<file path="src/rtl/rfphoenix_vec_alu_sched.sv">
// rfphoenix_vec_alu_sched: round-robin issue scheduler for the shared vector ALU.
// Grants one thread per cycle, holds the ALU for multi-cycle ops, and tracks
// results through a LAT-deep {v, tid} pipeline to a tagged writeback strobe.
// Optional feature macro: RFPHOENIX_VALU_PERF_EN adds perf_iss_o / perf_conf_o.
module rfphoenix_vec_alu_sched #(
    parameter int NTHREADS = 4,
    parameter int LAT      = 2,
    parameter int MC_CYC   = 4,
    localparam int TIDW    = $clog2(NTHREADS),
    localparam int CW      = $clog2(MC_CYC)
) (
    input  logic                clk_i,
    input  logic                rst_i,
    input  logic [NTHREADS-1:0] req_i,
    input  logic [NTHREADS-1:0] req_mc_i,
    input  logic [NTHREADS-1:0] flush_i,
    input  logic                wb_stall_i,
    output logic [NTHREADS-1:0] ack_o,
    output logic                iss_v_o,
    output logic [TIDW-1:0]     iss_tid_o,
    output logic                iss_last_o,
    output logic                wb_v_o,
    output logic [TIDW-1:0]     wb_tid_o,
    output logic                busy_o
`ifdef RFPHOENIX_VALU_PERF_EN
    ,
    output logic [31:0]         perf_iss_o,
    output logic [31:0]         perf_conf_o
`endif
);

    typedef enum logic [1:0] {S_IDLE, S_RUN, S_HOLD} state_e;

    state_e                    state_q, state_d;
    logic [TIDW-1:0]           rr_ptr_q, rr_ptr_d;
    logic                      iss_v_q, iss_v_d;
    logic                      iss_last_q, iss_last_d;
    logic [TIDW-1:0]           iss_tid_q, iss_tid_d;
    logic [CW-1:0]             cnt_q, cnt_d;
    logic [LAT-1:0]            pv_q, pv_d;
    logic [LAT-1:0][TIDW-1:0]  pt_q, pt_d;

    logic [NTHREADS-1:0]       elig;
    logic [TIDW-1:0]           scan_idx;
    logic [TIDW-1:0]           win;
    logic                      found;
    logic                      hold_last, kill_iss, hold_abort, can_grant, grant;

    // A flushed thread cannot win arbitration in the same cycle.
    assign elig       = req_i & ~flush_i;
    assign hold_last  = (state_q == S_HOLD) && (cnt_q == CW'(MC_CYC - 1));
    // The op currently on the issue register belongs to a thread being killed.
    assign kill_iss   = iss_v_q && flush_i[iss_tid_q];
    assign hold_abort = (state_q == S_HOLD) && kill_iss;
    // Last hold cycle overlaps the next grant so multi-cycle ops leave no bubble.
    assign can_grant  = !rst_i && !wb_stall_i &&
                        ((state_q != S_HOLD) || hold_last || hold_abort);
    assign grant      = can_grant && found;

    // Round-robin scan upward from rr_ptr with wrap-around.
    always_comb begin
        found    = 1'b0;
        win      = '0;
        scan_idx = '0;
        for (int k = 0; k < NTHREADS; k++) begin
            scan_idx = TIDW'((int'(rr_ptr_q) + k) % NTHREADS);
            if (!found && elig[scan_idx]) begin
                found = 1'b1;
                win   = scan_idx;
            end
        end
    end

    // One-hot combinational acknowledge of the winner.
    always_comb begin
        ack_o = '0;
        if (grant) ack_o[win] = 1'b1;
    end

    // Next-state and issue-register control; a stall freezes everything except kills.
    always_comb begin
        state_d    = state_q;
        rr_ptr_d   = rr_ptr_q;
        iss_v_d    = iss_v_q;
        iss_tid_d  = iss_tid_q;
        iss_last_d = iss_last_q;
        cnt_d      = cnt_q;
        if (grant) begin
            rr_ptr_d  = (win == TIDW'(NTHREADS - 1)) ? '0 : win + 1'b1;
            iss_v_d   = 1'b1;
            iss_tid_d = win;
            cnt_d     = '0;
            if (req_mc_i[win]) begin
                state_d    = S_HOLD;
                iss_last_d = 1'b0;
            end else begin
                state_d    = S_RUN;
                iss_last_d = 1'b1;
            end
        end else if (kill_iss) begin
            state_d    = S_IDLE;
            iss_v_d    = 1'b0;
            iss_last_d = 1'b0;
            cnt_d      = '0;
        end else if (!wb_stall_i) begin
            if ((state_q == S_HOLD) && !hold_last) begin
                cnt_d      = cnt_q + 1'b1;
                iss_last_d = (cnt_q == CW'(MC_CYC - 2));
            end else begin
                state_d    = S_IDLE;
                iss_v_d    = 1'b0;
                iss_last_d = 1'b0;
                cnt_d      = '0;
            end
        end
    end

    // Result pipeline: load on the final issue cycle, shift unless stalled, kill by tid.
    always_comb begin
        pv_d = pv_q;
        pt_d = pt_q;
        if (!wb_stall_i) begin
            pv_d[0] = iss_v_q & iss_last_q;
            pt_d[0] = iss_tid_q;
            for (int k = 1; k < LAT; k++) begin
                pv_d[k] = pv_q[k-1];
                pt_d[k] = pt_q[k-1];
            end
        end
        for (int k = 0; k < LAT; k++) begin
            if (flush_i[pt_d[k]]) pv_d[k] = 1'b0;
        end
    end

    // State, issue and pipeline registers.
    always_ff @(posedge clk_i) begin
        if (rst_i) begin
            state_q    <= S_IDLE;
            rr_ptr_q   <= '0;
            iss_v_q    <= 1'b0;
            iss_tid_q  <= '0;
            iss_last_q <= 1'b0;
            cnt_q      <= '0;
            pv_q       <= '0;
            pt_q       <= '0;
        end else begin
            state_q    <= state_d;
            rr_ptr_q   <= rr_ptr_d;
            iss_v_q    <= iss_v_d;
            iss_tid_q  <= iss_tid_d;
            iss_last_q <= iss_last_d;
            cnt_q      <= cnt_d;
            pv_q       <= pv_d;
            pt_q       <= pt_d;
        end
    end

    assign iss_v_o    = iss_v_q;
    assign iss_tid_o  = iss_tid_q;
    assign iss_last_o = iss_last_q;
    assign wb_v_o     = pv_q[LAT-1];
    assign wb_tid_o   = pt_q[LAT-1];
    assign busy_o     = (state_q != S_IDLE) || (|pv_q);

`ifdef RFPHOENIX_VALU_PERF_EN
    logic [31:0] perf_iss_q, perf_conf_q;

    // Issue-utilisation and contention counters, free-running with wrap.
    always_ff @(posedge clk_i) begin
        if (rst_i) begin
            perf_iss_q  <= '0;
            perf_conf_q <= '0;
        end else begin
            if (iss_v_q && !wb_stall_i) perf_iss_q <= perf_iss_q + 32'd1;
            if (($countones(req_i) >= 2) || ((|req_i) && !grant))
                perf_conf_q <= perf_conf_q + 32'd1;
        end
    end

    assign perf_iss_o  = perf_iss_q;
    assign perf_conf_o = perf_conf_q;
`endif

endmodule

</file>
<file path="config.mk">
export PLATFORM = ihp-sg13g2
export DESIGN_NAME = rfphoenix_vec_alu_sched
export DESIGN_NICKNAME = d
export VERILOG_FILES = /design/src/rtl/rfphoenix_vec_alu_sched.sv
export SDC_FILE = /design/constraint.sdc
export NUM_CORES = 1
export LEC_CHECK = 0
export BUFFER_PORTS_ARGS = -buffer_cell sg13g2_buf_4
export CAP_MARGIN = 40
export CORE_UTILIZATION = 40
export CTS_CLUSTER_DIAMETER = 80
export DETAILED_ROUTE_END_ITERATION = 16
export PLACE_DENSITY = 0.73
export SKIP_CTS_REPAIR_TIMING = 1
export SYNTH_ARGS = -nofsm -noshare
export SYNTH_HDL_FRONTEND = slang
export SYNTH_SLANG_ARGS = --single-unit
</file>
<file path="constraint.sdc">
create_clock -name clk_i -period 2.25 [get_ports clk_i]
set_clock_uncertainty 0.1 [all_clocks]
set_input_delay 0.3375 -clock clk_i [delete_from_list [all_inputs] [get_ports clk_i]]
set_output_delay 0.3375 -clock clk_i [all_outputs]
set_load 0.01 [all_outputs]
</file>
# Word level (Yosys, flattened, before mapping)
# Cells that the tools add are included.
# word_totals
out_inout_bits	12
regBits	16
in_bits	15
wordCells	104
# op_classes
muxes	44
eq_ne	7
bitwise	3
addsub	5
n_lt_le_gt_ge	9
reduce_logical	26
# op_table
operator	count
2-bit by 3-bit < comparator with 1-bit output (second input constant)	8
1-bit 2-to-1 mux	22
2-bit 2-to-1 mux	11
1-bit binary-select mux with 2-bit select	8
1-bit logical AND	11
2-bit equality test (second input constant)	4
4-bit 2-to-1 mux	2
2-bit by 1-bit adder with 2-bit output (second input constant)	3
1-bit zero test	6
2-bit OR reduction	3
2-bit adder (second input constant)	2
4-bit AND	1
4-bit inverter	1
1-bit logical OR	3
3-bit by 1-bit inequality test with 1-bit output (second input constant)	1
3-bit inequality test (second input constant)	1
3-bit OR reduction	1
1-bit demux with 2-bit select	1
2-bit by 1-bit >= comparator with 1-bit output (second input constant)	1
2-bit inequality test (second input constant)	1
2-bit AND reduction	1
2-bit nonzero test	1
1-bit AND	1

# Longest topological paths before layout
# Gate-level depths: netlist of the first run.
# logic_depth
ltp_word	19
ltp_mapped	6
ltp_nobuf	5

# Worst setup path before layout of the first run
# OpenSTA, ideal clock, no wires.
# synth_timing
path_kind	input-to-output
start	input flush_i[1]
end	output ack_o[1]
t_arrival_ns	1.103
t_required_ns	1.812
stages	6
setup_slack_ns	0.710
path_buffers	1
cell_sequence	nand2b_1 -> and4_2 -> or4_1 -> buf_8 -> or2_2 -> nor2_1
# synth_between
elab_chain_len	19
word_cells_on_any_way	37
cone_classes	order compare (2); mux (21); bitwise (2); reduce/logical (12)
# synth_lines
element	line_no	source
from (decl)	16	input logic [NTHREADS-1:0] flush_i,
4-bit inverter	50	assign elig = req_i & ~flush_i;
4-bit AND	50	
1-bit binary-select mux with 2-bit select	67	if (!found && elig[scan_idx]) begin
1-bit 2-to-1 mux (implied by the code)	67	
1-bit 2-to-1 mux	67	
1-bit zero test	67	
1-bit logical AND	67	
1-bit 2-to-1 mux	67	
[3 not listed]	--	
1-bit zero test	67	
1-bit logical AND	67	
2-bit 2-to-1 mux	67	
2-bit by 3-bit < comparator with 1-bit output (implied by the code) or 2-bit by 1-bit >= comparator with 1-bit output (tied branches)	77	if (grant) ack_o[win] = 1'b1;
1-bit logical AND (implied by the code)	77	
1-bit 2-to-1 mux (implied by the code)	77	
1-bit demux with 2-bit select	77	
4-bit 2-to-1 mux (*)	77	
to (decl)	18	output logic [NTHREADS-1:0] ack_o,
# Every way passes the cells marked *; elsewhere a longest branch is shown, timed or not. The select of a mux whose other input is x is not followed.

# Worst setup path in the final report of the first run
# layout_timing
start	register iss_tid_q[0], in the netlist iss_tid_o[0]
end	output ack_o[1]
# layout_between
elab_chain_len	8
# layout_lines
element	line_no	source
from (decl)	38	logic [TIDW-1:0] iss_tid_q, iss_tid_d;
from (signal assigned)	150	iss_tid_q <= iss_tid_d;
1-bit binary-select mux with 2-bit select	53	assign kill_iss = iss_v_q && flush_i[iss_tid_q];
1-bit 2-to-1 mux (implied by the code)	53	
1-bit logical AND	53	
1-bit logical AND	54	assign hold_abort = (state_q == S_HOLD) && kill_iss;
1-bit logical OR	57	((state_q != S_HOLD) || hold_last || hold_abort);
1-bit logical AND	56	assign can_grant = !rst_i && !wb_stall_i &&
1-bit logical AND	58	assign grant = can_grant && found;
4-bit 2-to-1 mux	77	
# No other way between the ends. The select of a mux whose other input is x is not followed.

==> results of run 1 <==
==> final timing paths <==
kind | startpoint | cells after the start | endpoint | slack [ns]
worst min register to register | pv_q[0]$_SDFFE_PP0N_ | 2 | pv_q[1]$_SDFFE_PP0N_ | 0.23
worst max register to register | iss_tid_o[0]$_SDFFE_PP0P_ | 5 | rr_ptr_q[0]$_SDFFE_PP0P_ | 0.89
worst min-delay path | rst_i | 2 | iss_tid_o[1]$_SDFFE_PP0P_ | 0.19
worst max-delay path | iss_tid_o[0]$_SDFFE_PP0P_ | 6 | ack_o[1] | 0.46
==> routing by layer <==
metal   part of all wire  global-route usage
Metal2              0.54               0.134
Metal3              0.43              0.0764
Metal4             0.028             0.00186
Metal5                 0                   0
==> cell usage in the layout, fill, tap and decap left out <==
cell type,instances
buf_4,26
dfrbpq_1,16
tiehi,16
inv_1,10
o21ai_1,10
and2_1,7
nand2_1,6
nor2_1,6
nand2b_1,5
nor3_1,5
a21oi_1,5
buf_2,5
mux4_1,4
a22oi_1,3
a221oi_1,3
a21o_1,3
buf_1,3
nand3_1,2
or4_1,2
nor2b_1,2
mux2_1,2
nor2b_2,1
nand3b_1,1
and4_2,1
or2_2,1
nor4_2,1
nand4_1,1
nand2_2,1
xnor2_1,1
nor4_1,1
nor3_2,1
==> cells by family (layout without fill, tap and decap cells) <==
logic type,count (synthesis),in the layout,synth area share
mux,6,6,0.103
xor+xnor,1,1,0.00793
other cells,1,16,0.00396
compound gates,24,24,0.137
simple gates,44,44,0.235
buf+inv,17,44,0.0852
flops,16,16,0.428
==> sequential cells by signal (all words and copies together) (netlist names) <==
name / flops
iss_tid_o: 2
pv_q: 2
cnt_q: 2
iss_last_o: 1
state_q: 2
wb_tid_o: 2
rr_ptr_q: 2
pt_q: 2
iss_v_o: 1
==> synth_stat cells (3+ instances only) <==
cell type and number:
nand2_1 6, o21ai_1 10, dfrbpq_1 16, a21o_1 3, a22oi_1 3, nand2b_1 5
a21oi_1 5, nor2_1 6, buf_1 3, and2_1 7, nor3_1 5, a221oi_1 3
buf_8 3, inv_1 10, mux4_1 4
==> through the flow <==
stage | area (µm²) | hold WS [ns] | setup WS [ns]
after global placement | 2240 | 0.210 | 0.508
after floorplan | 1940 | 0.181 | 0.710
after detailed placement | 2240 | 0.219 | 0.476
after CTS | 2280 | 0.178 | 0.432
after global routing | 2280 | 0.158 | 0.323
final | 2280 | 0.188 | 0.460
==> power groups by stage <==
stage | Combinational, W | Sequential [W] | Clock (W)
finish | 0.0000997 | 0.000409 | 0.000105
global route | 0.000110 | 0.000409 | 0.000128
CTS | 0.0000998 | 0.000409 | 0.000111
detailed placement | 0.0000994 | 0.000415 | 0
global placement | 0.0000975 | 0.000414 | 0
floorplan | 0.0000664 | 0.000413 | 0
==> final cells by class <==
cell class | instances | area share
clock buffer | 5 | 0.0199
sequential | 16 | 0.343
tie | 16 | 0.0509
multi-input combinational | 75 | 0.387
inverter | 10 | 0.0238
timing repair buffer | 29 | 0.175
==> results.py, run 1 <==
metrics = {
    "status": {
        "status": "complete, no violations",
    },
    "timing": {
        "hold_viol_final": 0,
        "fanout_violations": 0,
        "maxSlewViolCount": 0,
        "worst_pin_slew_ns": 0.323,
        "rsz0062_at_grt": "false",
        "finalSetupTns_ns": 0,
        "slew_headroom": 0.871,
        "max_freq_ghz": 0.559,
        "finalSetupViolCount": 0,
        "min_period_ns": 1.79,
        "fin_crit_sh": 0.796,
    },
    "worst_setup_path": {
        "worst_ep_required_time_ns": 1.81,
        "critical_path.cell_chain": "mux4_1 -> a221oi_1 -> or4_1 -> or2_2 -> nor2_1 -> buf_4",
        "cpPeakStageDelay_ns": 0.26,
        "cp-end-kind": "primary output",
        "start_kind": "flip-flop",
        "path_class": "flip-flop to primary output",
        "crit_arrival_ns": 1.35,
        "cp_top_family": "simple AND/OR/NAND/NOR gates",
        "crit_fanout": 6,
        "cp_num_buf_inv": 1,
        "cpMaxStageDelayCell": "mux4_1",
    },
    "power_and_ir_drop": {
        "p_clk_frac": 0.171,
        "power_w": 0.000613,
        "swShare": 0.189,
        "power.internal_w": 0.000497,
        "power.leakage_nw": 140,
        "p_per_area_nw_per_um2": 269,
        "p_switching_w": 0.000116,
        "ir_drop_mv": 1.25,
        "seqPwrFrac": 0.667,
        "pwr-share-comb": 0.163,
    },
    "yosys": {
        "netlist.area_leader.share": 0.428,
        "syn_inst": 109,
        "synthTopCellsByArea": "dfrbpq_1 43%, mux4_1 8.3%, o21ai_1 5.0%",
        "synth_cell_types": 31,
        "yosys_warnings": 1,
        "yosysSeqAreaShare": 0.428,
        "yosysTopAreaCell": "dfrbpq_1",
        "ys.flop_type": "dfrbpq_1",
        "synth_seq_cells": 16,
        "syn_area_um2": 1830,
        "avgSynthCellArea_um2": 16.8,
    },
    "global_routing": {
        "grt_pass1_vias": 913,
        "grt_max_degree": 9,
        "overflow": 0,
        "grt_pass1_wl_mm": 5.77,
        "track_usage": 0.0511,
        "antenna_found_initial": 0,
    },
    "clock_tree": {
        "cts-buffers-inserted": 5,
        "cts_root_buf": "buf_2",
        "clock_path_buffers": 2,
        "clk_latency_ns": 0.19,
        "htreeDepth": 2,
        "cts_tree": "built",
        "clkSlewWorstSetupHoldPaths_ns": 0.05,
        "cts.sinks": 16,
    },
    "detailed_routing": {
        "drt_first_pass_iters": 4,
        "drt-initial-drc-count": 77,
        "vias": 886,
        "wl_metal2_mm": 1.89,
        "drt-total-wl_mm": 3.48,
        "drtAntennaViolNets": 0,
        "metal3_length_mm": 1.50,
        "drc": 0,
        "via_per_inst": 5.87,
        "metal4_length_um": 99,
        "post_drt_wl_per_cell_um": 23.1,
    },
    "cells_and_area": {
        "fillers": 250,
        "register_area_um2": 784,
        "final_util": 0.529,
        "stdcell_count": 151,
        "drive_gt1_frac": 0.245,
        "multi_input_area_um2": 884,
        "syn_to_final_growth_pct": 24.7,
        "antenna_cells": 0,
        "nets": 168,
    },
    "floorplanning": {
        "die-area_um2": 10500,
        "die_h_um": 103,
        "initial_utilization": 0.424,
        "die_w_um": 103,
        "core_area_um2": 4320,
        "io_pins": 27,
        "tap_cells": 0,
        "rows": 17,
    },
    "flow_run": {
        "cap_violations": 0,
    },
    "placed_design": {
        "place_congestion": 0.530,
        "place_inst": 146,
        "hpwlAfterDp_mm": 2.89,
        "io_buffers": 26,
    },
    "hold_path": {
        "hold_class": "primary input to flip-flop",
    },
}
Power figures use the tool's default switching activity.
==> run 2, diff against run 1 <==
==> constraint.sdc (replaced) <==
create_clock -name clk_i -period 1.8 [get_ports clk_i]
set_clock_uncertainty 0.1 [all_clocks]
set_input_delay 0.27 -clock clk_i [delete_from_list [all_inputs] [get_ports clk_i]]
set_output_delay 0.27 -clock clk_i [all_outputs]
set_load 0.01 [all_outputs]
==> run 2 against run 1 <==
Compared with the run above: flip-flop and latch count is the same; combinational power rose by 26%; clock power rose by 23%; cell count up 1.3%; sequential share of layout area shrank 0.22 points; register-to-register slack lost 0.52 ns; first-iteration DRC count fell by 19%; non-clock buffer count is 2 higher; count of clock-buffer cells in the layout did not move; via count is 2.4% lower; wire length fell by 1.3%; hold slack better by 0.028 ns; critical endpoint is now ack_o[2].
==> results.py, run 2 (synthesized netlist as in run 1, its figures left out) <==
metrics = {
    "timing": {
        "max_freq_ghz": 0.608,
        "hold_viol_final": 0,
        "worst_pin_slew_ns": 0.239,
        "fin_crit_sh": 0.913,
        "finalSetupTns_ns": 0,
        "rsz0062_at_grt": "false",
        "min_period_ns": 1.64,
        "setup_slack_ns": 0.156,
        "fanout_violations": 0,
        "finalSetupViolCount": 0,
        "slew_headroom": 0.905,
        "maxSlewViolCount": 0,
    },
    "cells_and_area": {
        "layout_commonest_cell": "buf_4",
        "final_area_um2": 2300,
        "syn_to_final_growth_pct": 25.5,
        "final_util": 0.532,
        "antenna_cells": 0,
        "nets": 170,
        "drive_gt1_frac": 0.242,
        "final_cell_mix": "26 x buf_4, 16 x dfrbpq_1, 16 x tiehi",
        "fillers": 263,
    },
    "clock_tree": {
        "clock_path_buffers": 2,
        "cts.sinks": 16,
        "cts_tree": "built",
        "htreeDepth": 2,
        "clk_latency_ns": 0.18,
        "cts_root_buf": "buf_2",
        "cts-buffers-inserted": 5,
        "clkSlewWorstSetupHoldPaths_ns": 0.05,
    },
    "worst_setup_path": {
        "path_class": "flip-flop to primary output",
        "worst_ep_required_time_ns": 1.43,
        "r2r-end": "rr_ptr_q[0]$_SDFFE_PP0P_",
        "r2r_cells": 6,
        "reg2reg_setup_slack_ns": 0.37,
        "reg2reg_from": "iss_tid_o[0]$_SDFFE_PP0P_",
        "crit_fanout": 5,
        "cp-end-kind": "primary output",
        "crit_arrival_ns": 1.27,
        "start_kind": "flip-flop",
    },
    "power_and_ir_drop": {
        "power.leakage_nw": 137,
        "ir_drop_mv": 2.07,
        "power_w": 0.000767,
        "p_per_area_nw_per_um2": 334,
    },
    "detailed_routing": {
        "drc": 0,
        "via_per_inst": 5.65,
        "drtAntennaViolNets": 0,
        "drt_first_pass_iters": 4,
        "post_drt_wl_per_cell_um": 22.5,
        "drt-initial-drc-count": 62,
        "drt-total-wl_mm": 3.44,
        "vias": 865,
    },
    "placed_design": {
        "placed_area_um2": 2250,
        "preCtsSetupSlack_ns": 0.208,
        "io_buffers": 26,
        "hpwlAfterDp_mm": 2.85,
        "place_congestion": 0.519,
    },
    "hold_path": {
        "hold_class": "flip-flop to flip-flop",
        "worstHoldPathCells": 2,
        "holdPathEnd": "state_q[0]$_SDFFE_PP0P_",
        "min_from": "state_q[0]$_SDFFE_PP0P_",
    },
    "global_routing": {
        "grt_max_degree": 8,
        "grt_pass1_wl_mm": 5.62,
        "antenna_found_initial": 0,
        "grt_pass1_vias": 909,
        "track_usage": 0.0499,
        "overflow": 0,
    },
    "floorplanning": {
        "rows": 17,
        "die_w_um": 103,
        "die-area_um2": 10500,
        "initial_utilization": 0.424,
        "tap_cells": 0,
        "io_pins": 27,
        "core_area_um2": 4320,
        "die_h_um": 103,
    },
    "flow_run": {
        "cap_violations": 0,
    },
    "status": {
        "status": "complete, no violations",
    },
}
[run 2: changes by cell type in the layout (fill, tap and decap cells not counted), sizes merged]
cell / delta
buf: +2
[run 2: critical path, stage by stage, from the launching register on]
cell	delay, ns
dfrbpq_1	0.21
mux4_1	0.23
a221oi_1	0.11
nor4_2	0.19
nand2_1	0.15
nor2_1	0.09
buf_4	0.11
[run 2: layout make-up]
type	instances	area (µm²)	share of cell area
Clock buffer	5	45.4	0.0197
Inverter	10	54.4	0.0237
Multi-Input combinational cell	75	884	0.385
Sequential cell	16	784	0.341
Tie cell	16	116	0.0506
Timing Repair Buffer	31	414	0.180
[run 2: metal layers]
metal | vias up | wire, µm | part of all wire | global-route usage
Metal1 | 475 | - | - | -
Metal2 | 373 | 1830 | 0.53 | 0.126
Metal3 | 17 | 1530 | 0.44 | 0.0784
Metal4 | 0 | 81 | 0.024 | 0.00186
Metal5 | - | 0 | 0 | 0
[run 2: worst max-delay path by stage]
stage          depth (start not counted)                      start        to  slack [ns]
6_report                               6  iss_tid_o[0]$_SDFFE_PP0P_  ack_o[2]        0.16
5_1_grt                                6  iss_tid_o[0]$_SDFFE_PP0P_  ack_o[2]       0.008
4_1_cts                                6  iss_tid_o[0]$_SDFFE_PP0P_  ack_o[2]        0.15
3_5_place_dp                           7                 flush_i[1]  ack_o[3]        0.21
3_3_place_gp                           7                 flush_i[1]  ack_o[1]        0.25
2_1_floorplan                          6                 flush_i[1]  ack_o[1]        0.39
[run 2: metrics by stage]
stage	std cells	hold WS (ns)
5_1_grt	153	0.236
6_report	153	0.215
4_1_cts	153	0.219
3_5_place_dp	148	0.204
2_1_floorplan	124	0.181
3_3_place_gp	148	0.211
[run 2: power breakdown]
group,switching (W),total [W],internal (W)
registers,0.00000929,0.000511,0.000502
logic,0.0000602,0.000126,0.0000659
clock network,0.0000745,0.000129,0.0000548
total,0.000144,0.000767,0.000623
==> run 3, diff against run 2 <==
--- a/config.mk
+++ b/config.mk
@@ -10,7 +10,7 @@
 export CORE_UTILIZATION = 40
 export CTS_CLUSTER_DIAMETER = 80
 export DETAILED_ROUTE_END_ITERATION = 16
-export PLACE_DENSITY = 0.73
+export PLACE_DENSITY_LB_ADDON = 0.15
 export SKIP_CTS_REPAIR_TIMING = 1
 export SYNTH_ARGS = -nofsm -noshare
 export SYNTH_HDL_FRONTEND = slang
==> run 3 against run 2 <==
Compared with the run above: cell count rose by 1.3%; non-clock buffer count rose by 2; clock power barely moved; total power barely moved; critical path depth did not move; sequential power barely moved; critical path type unchanged.
==> results.py, run 3 (synthesized netlist as in run 1, its figures left out) <==
metrics = {
    "power_and_ir_drop": {
        "power.leakage_nw": 136,
        "power_w": 0.000767,
        "ir_drop_mv": 2.24,
        "p_per_area_nw_per_um2": 331,
    },
    "detailed_routing": {
        "drt-total-wl_mm": 3.41,
        "via_per_inst": 5.60,
        "vias": 868,
        "wl_metal2_mm": 1.89,
        "drc": 0,
        "post_drt_wl_per_cell_um": 22.0,
        "drt_first_pass_iters": 4,
        "metal4_length_um": 45,
        "metal3_length_mm": 1.47,
        "drtAntennaViolNets": 0,
        "drt-initial-drc-count": 69,
    },
    "cells_and_area": {
        "drive_gt1_frac": 0.252,
        "final_area_um2": 2320,
        "layout_commonest_cell": "buf_4",
        "stdcell_count": 155,
        "antenna_cells": 0,
        "final_cell_mix": "26 x buf_4, 16 x tiehi, 15 x dfrbpq_1",
        "nets": 172,
        "syn_to_final_growth_pct": 26.6,
    },
    "global_routing": {
        "grt_busiest_layer": "Metal2",
        "gr-usage-metal4": 0,
        "overflow": 0,
        "grtUsagemetal3": 0.0761,
        "antenna_found_initial": 0,
        "track_usage": 0.0481,
        "grt_pass1_vias": 913,
        "grt_max_degree": 9,
        "grt_pass1_wl_mm": 5.47,
        "grt_util_metal2": 0.123,
    },
    "timing": {
        "fanout_violations": 0,
        "finalSetupTns_ns": 0,
        "setup_slack_ns": 0.0995,
        "hold_viol_final": 0,
        "max_freq_ghz": 0.588,
        "maxSlewViolCount": 0,
        "slew_headroom": 0.867,
        "min_period_ns": 1.70,
        "fin_crit_sh": 0.945,
        "finalSetupViolCount": 0,
        "worst_pin_slew_ns": 0.333,
    },
    "clock_tree": {
        "cts-buffers-inserted": 5,
        "clock_path_buffers": 2,
        "cts_tree": "built",
        "htreeDepth": 2,
        "cts_root_buf": "buf_2",
        "cts.sinks": 16,
        "clk_latency_ns": 0.19,
        "clkSlewWorstSetupHoldPaths_ns": 0.06,
    },
    "floorplanning": {
        "initial_utilization": 0.424,
        "die_w_um": 103,
        "core_area_um2": 4320,
        "rows": 17,
        "io_pins": 27,
        "die-area_um2": 10500,
        "tap_cells": 0,
        "die_h_um": 103,
    },
    "placed_design": {
        "placed_area_um2": 2240,
        "hpwlAfterDp_mm": 2.81,
        "place_inst": 147,
        "io_buffers": 26,
        "preCtsSetupSlack_ns": 0.176,
        "place_congestion": 0.513,
    },
    "worst_setup_path": {
        "start_kind": "flip-flop",
        "reg2reg_from": "iss_tid_o[0]$_SDFFE_PP0P_",
        "cpPeakStageDelay_ns": 0.28,
        "worst_ep_required_time_ns": 1.43,
        "cp_top_family": "simple AND/OR/NAND/NOR gates",
        "critical_path.cell_chain": "mux4_1 -> a221oi_1 -> or4_1 -> or2_2 -> nor2_1 -> buf_4",
        "path_class": "flip-flop to primary output",
        "cp-end-kind": "primary output",
        "r2r_cells": 6,
        "crit_fanout": 5,
        "cpMaxStageDelayCell": "or4_1",
        "crit_arrival_ns": 1.33,
        "r2r-end": "rr_ptr_q[0]$_SDFFE_PP0P_",
        "reg2reg_setup_slack_ns": 0.38,
        "cp_num_buf_inv": 1,
    },
    "hold_path": {
        "min_from": "state_q[0]$_SDFFE_PP0P_",
        "hold_class": "flip-flop to flip-flop",
        "holdPathEnd": "state_q[0]$_SDFFE_PP0P_",
        "worstHoldPathCells": 2,
    },
    "status": {
        "status": "complete, no violations",
    },
    "flow_run": {
        "cap_violations": 0,
    },
}
==> run 3: area by class of cell <==
class	instances	area (µm²)
Fill cell	251	2000
Multi-Input combinational cell	75	887
Sequential cell	16	786
Timing Repair Buffer	33	428
Tie cell	16	116
Inverter	10	54.4
Clock buffer	5	45.4
==> run 3: stage by stage <==
stage                     hold slack (ns)  utilization
after floorplan                     0.181            -
after global placement              0.217        0.520
after detailed placement            0.215        0.520
after CTS                           0.228        0.530
after global routing                0.252        0.537
final                               0.223        0.537
==> run 3: worst reg2reg max path, delay by kind of cell (launching register included) <==
kind	cells	stage delay (ns)
compound gates	2	0.33
mux	1	0.24
simple gates	2	0.30
flops	1	0.21
buf+inv	1	0.11
==> run 3: how the worst max path moves through the flow <==
stage	startpoint	to	cells past startpoint
after floorplan	flush_i[1]	ack_o[1]	6
after global placement	flush_i[2]	ack_o[1]	7
after detailed placement	flush_i[2]	ack_o[1]	7
after CTS	iss_tid_o[0]$_SDFFE_PP0P_	ack_o[1]	6
after global routing	iss_tid_o[0]$_SDFFE_PP0P_	ack_o[1]	6
final	iss_tid_o[0]$_SDFFE_PP0P_	ack_o[3]	6
==> run 3: routing by layer <==
layer   vias up  share of wire
Metal5        -              0
Metal4        0          0.013
Metal3       11           0.43
Metal2      378           0.56
Metal1      479              -
==> run 3: power by group <==
part	switching, W	total [W]	internal, W
sequential	0.00000899	0.000511	0.000502
clock	0.0000742	0.000129	0.0000548
combinational	0.0000601	0.000126	0.0000661
total	0.000143	0.000767	0.000623
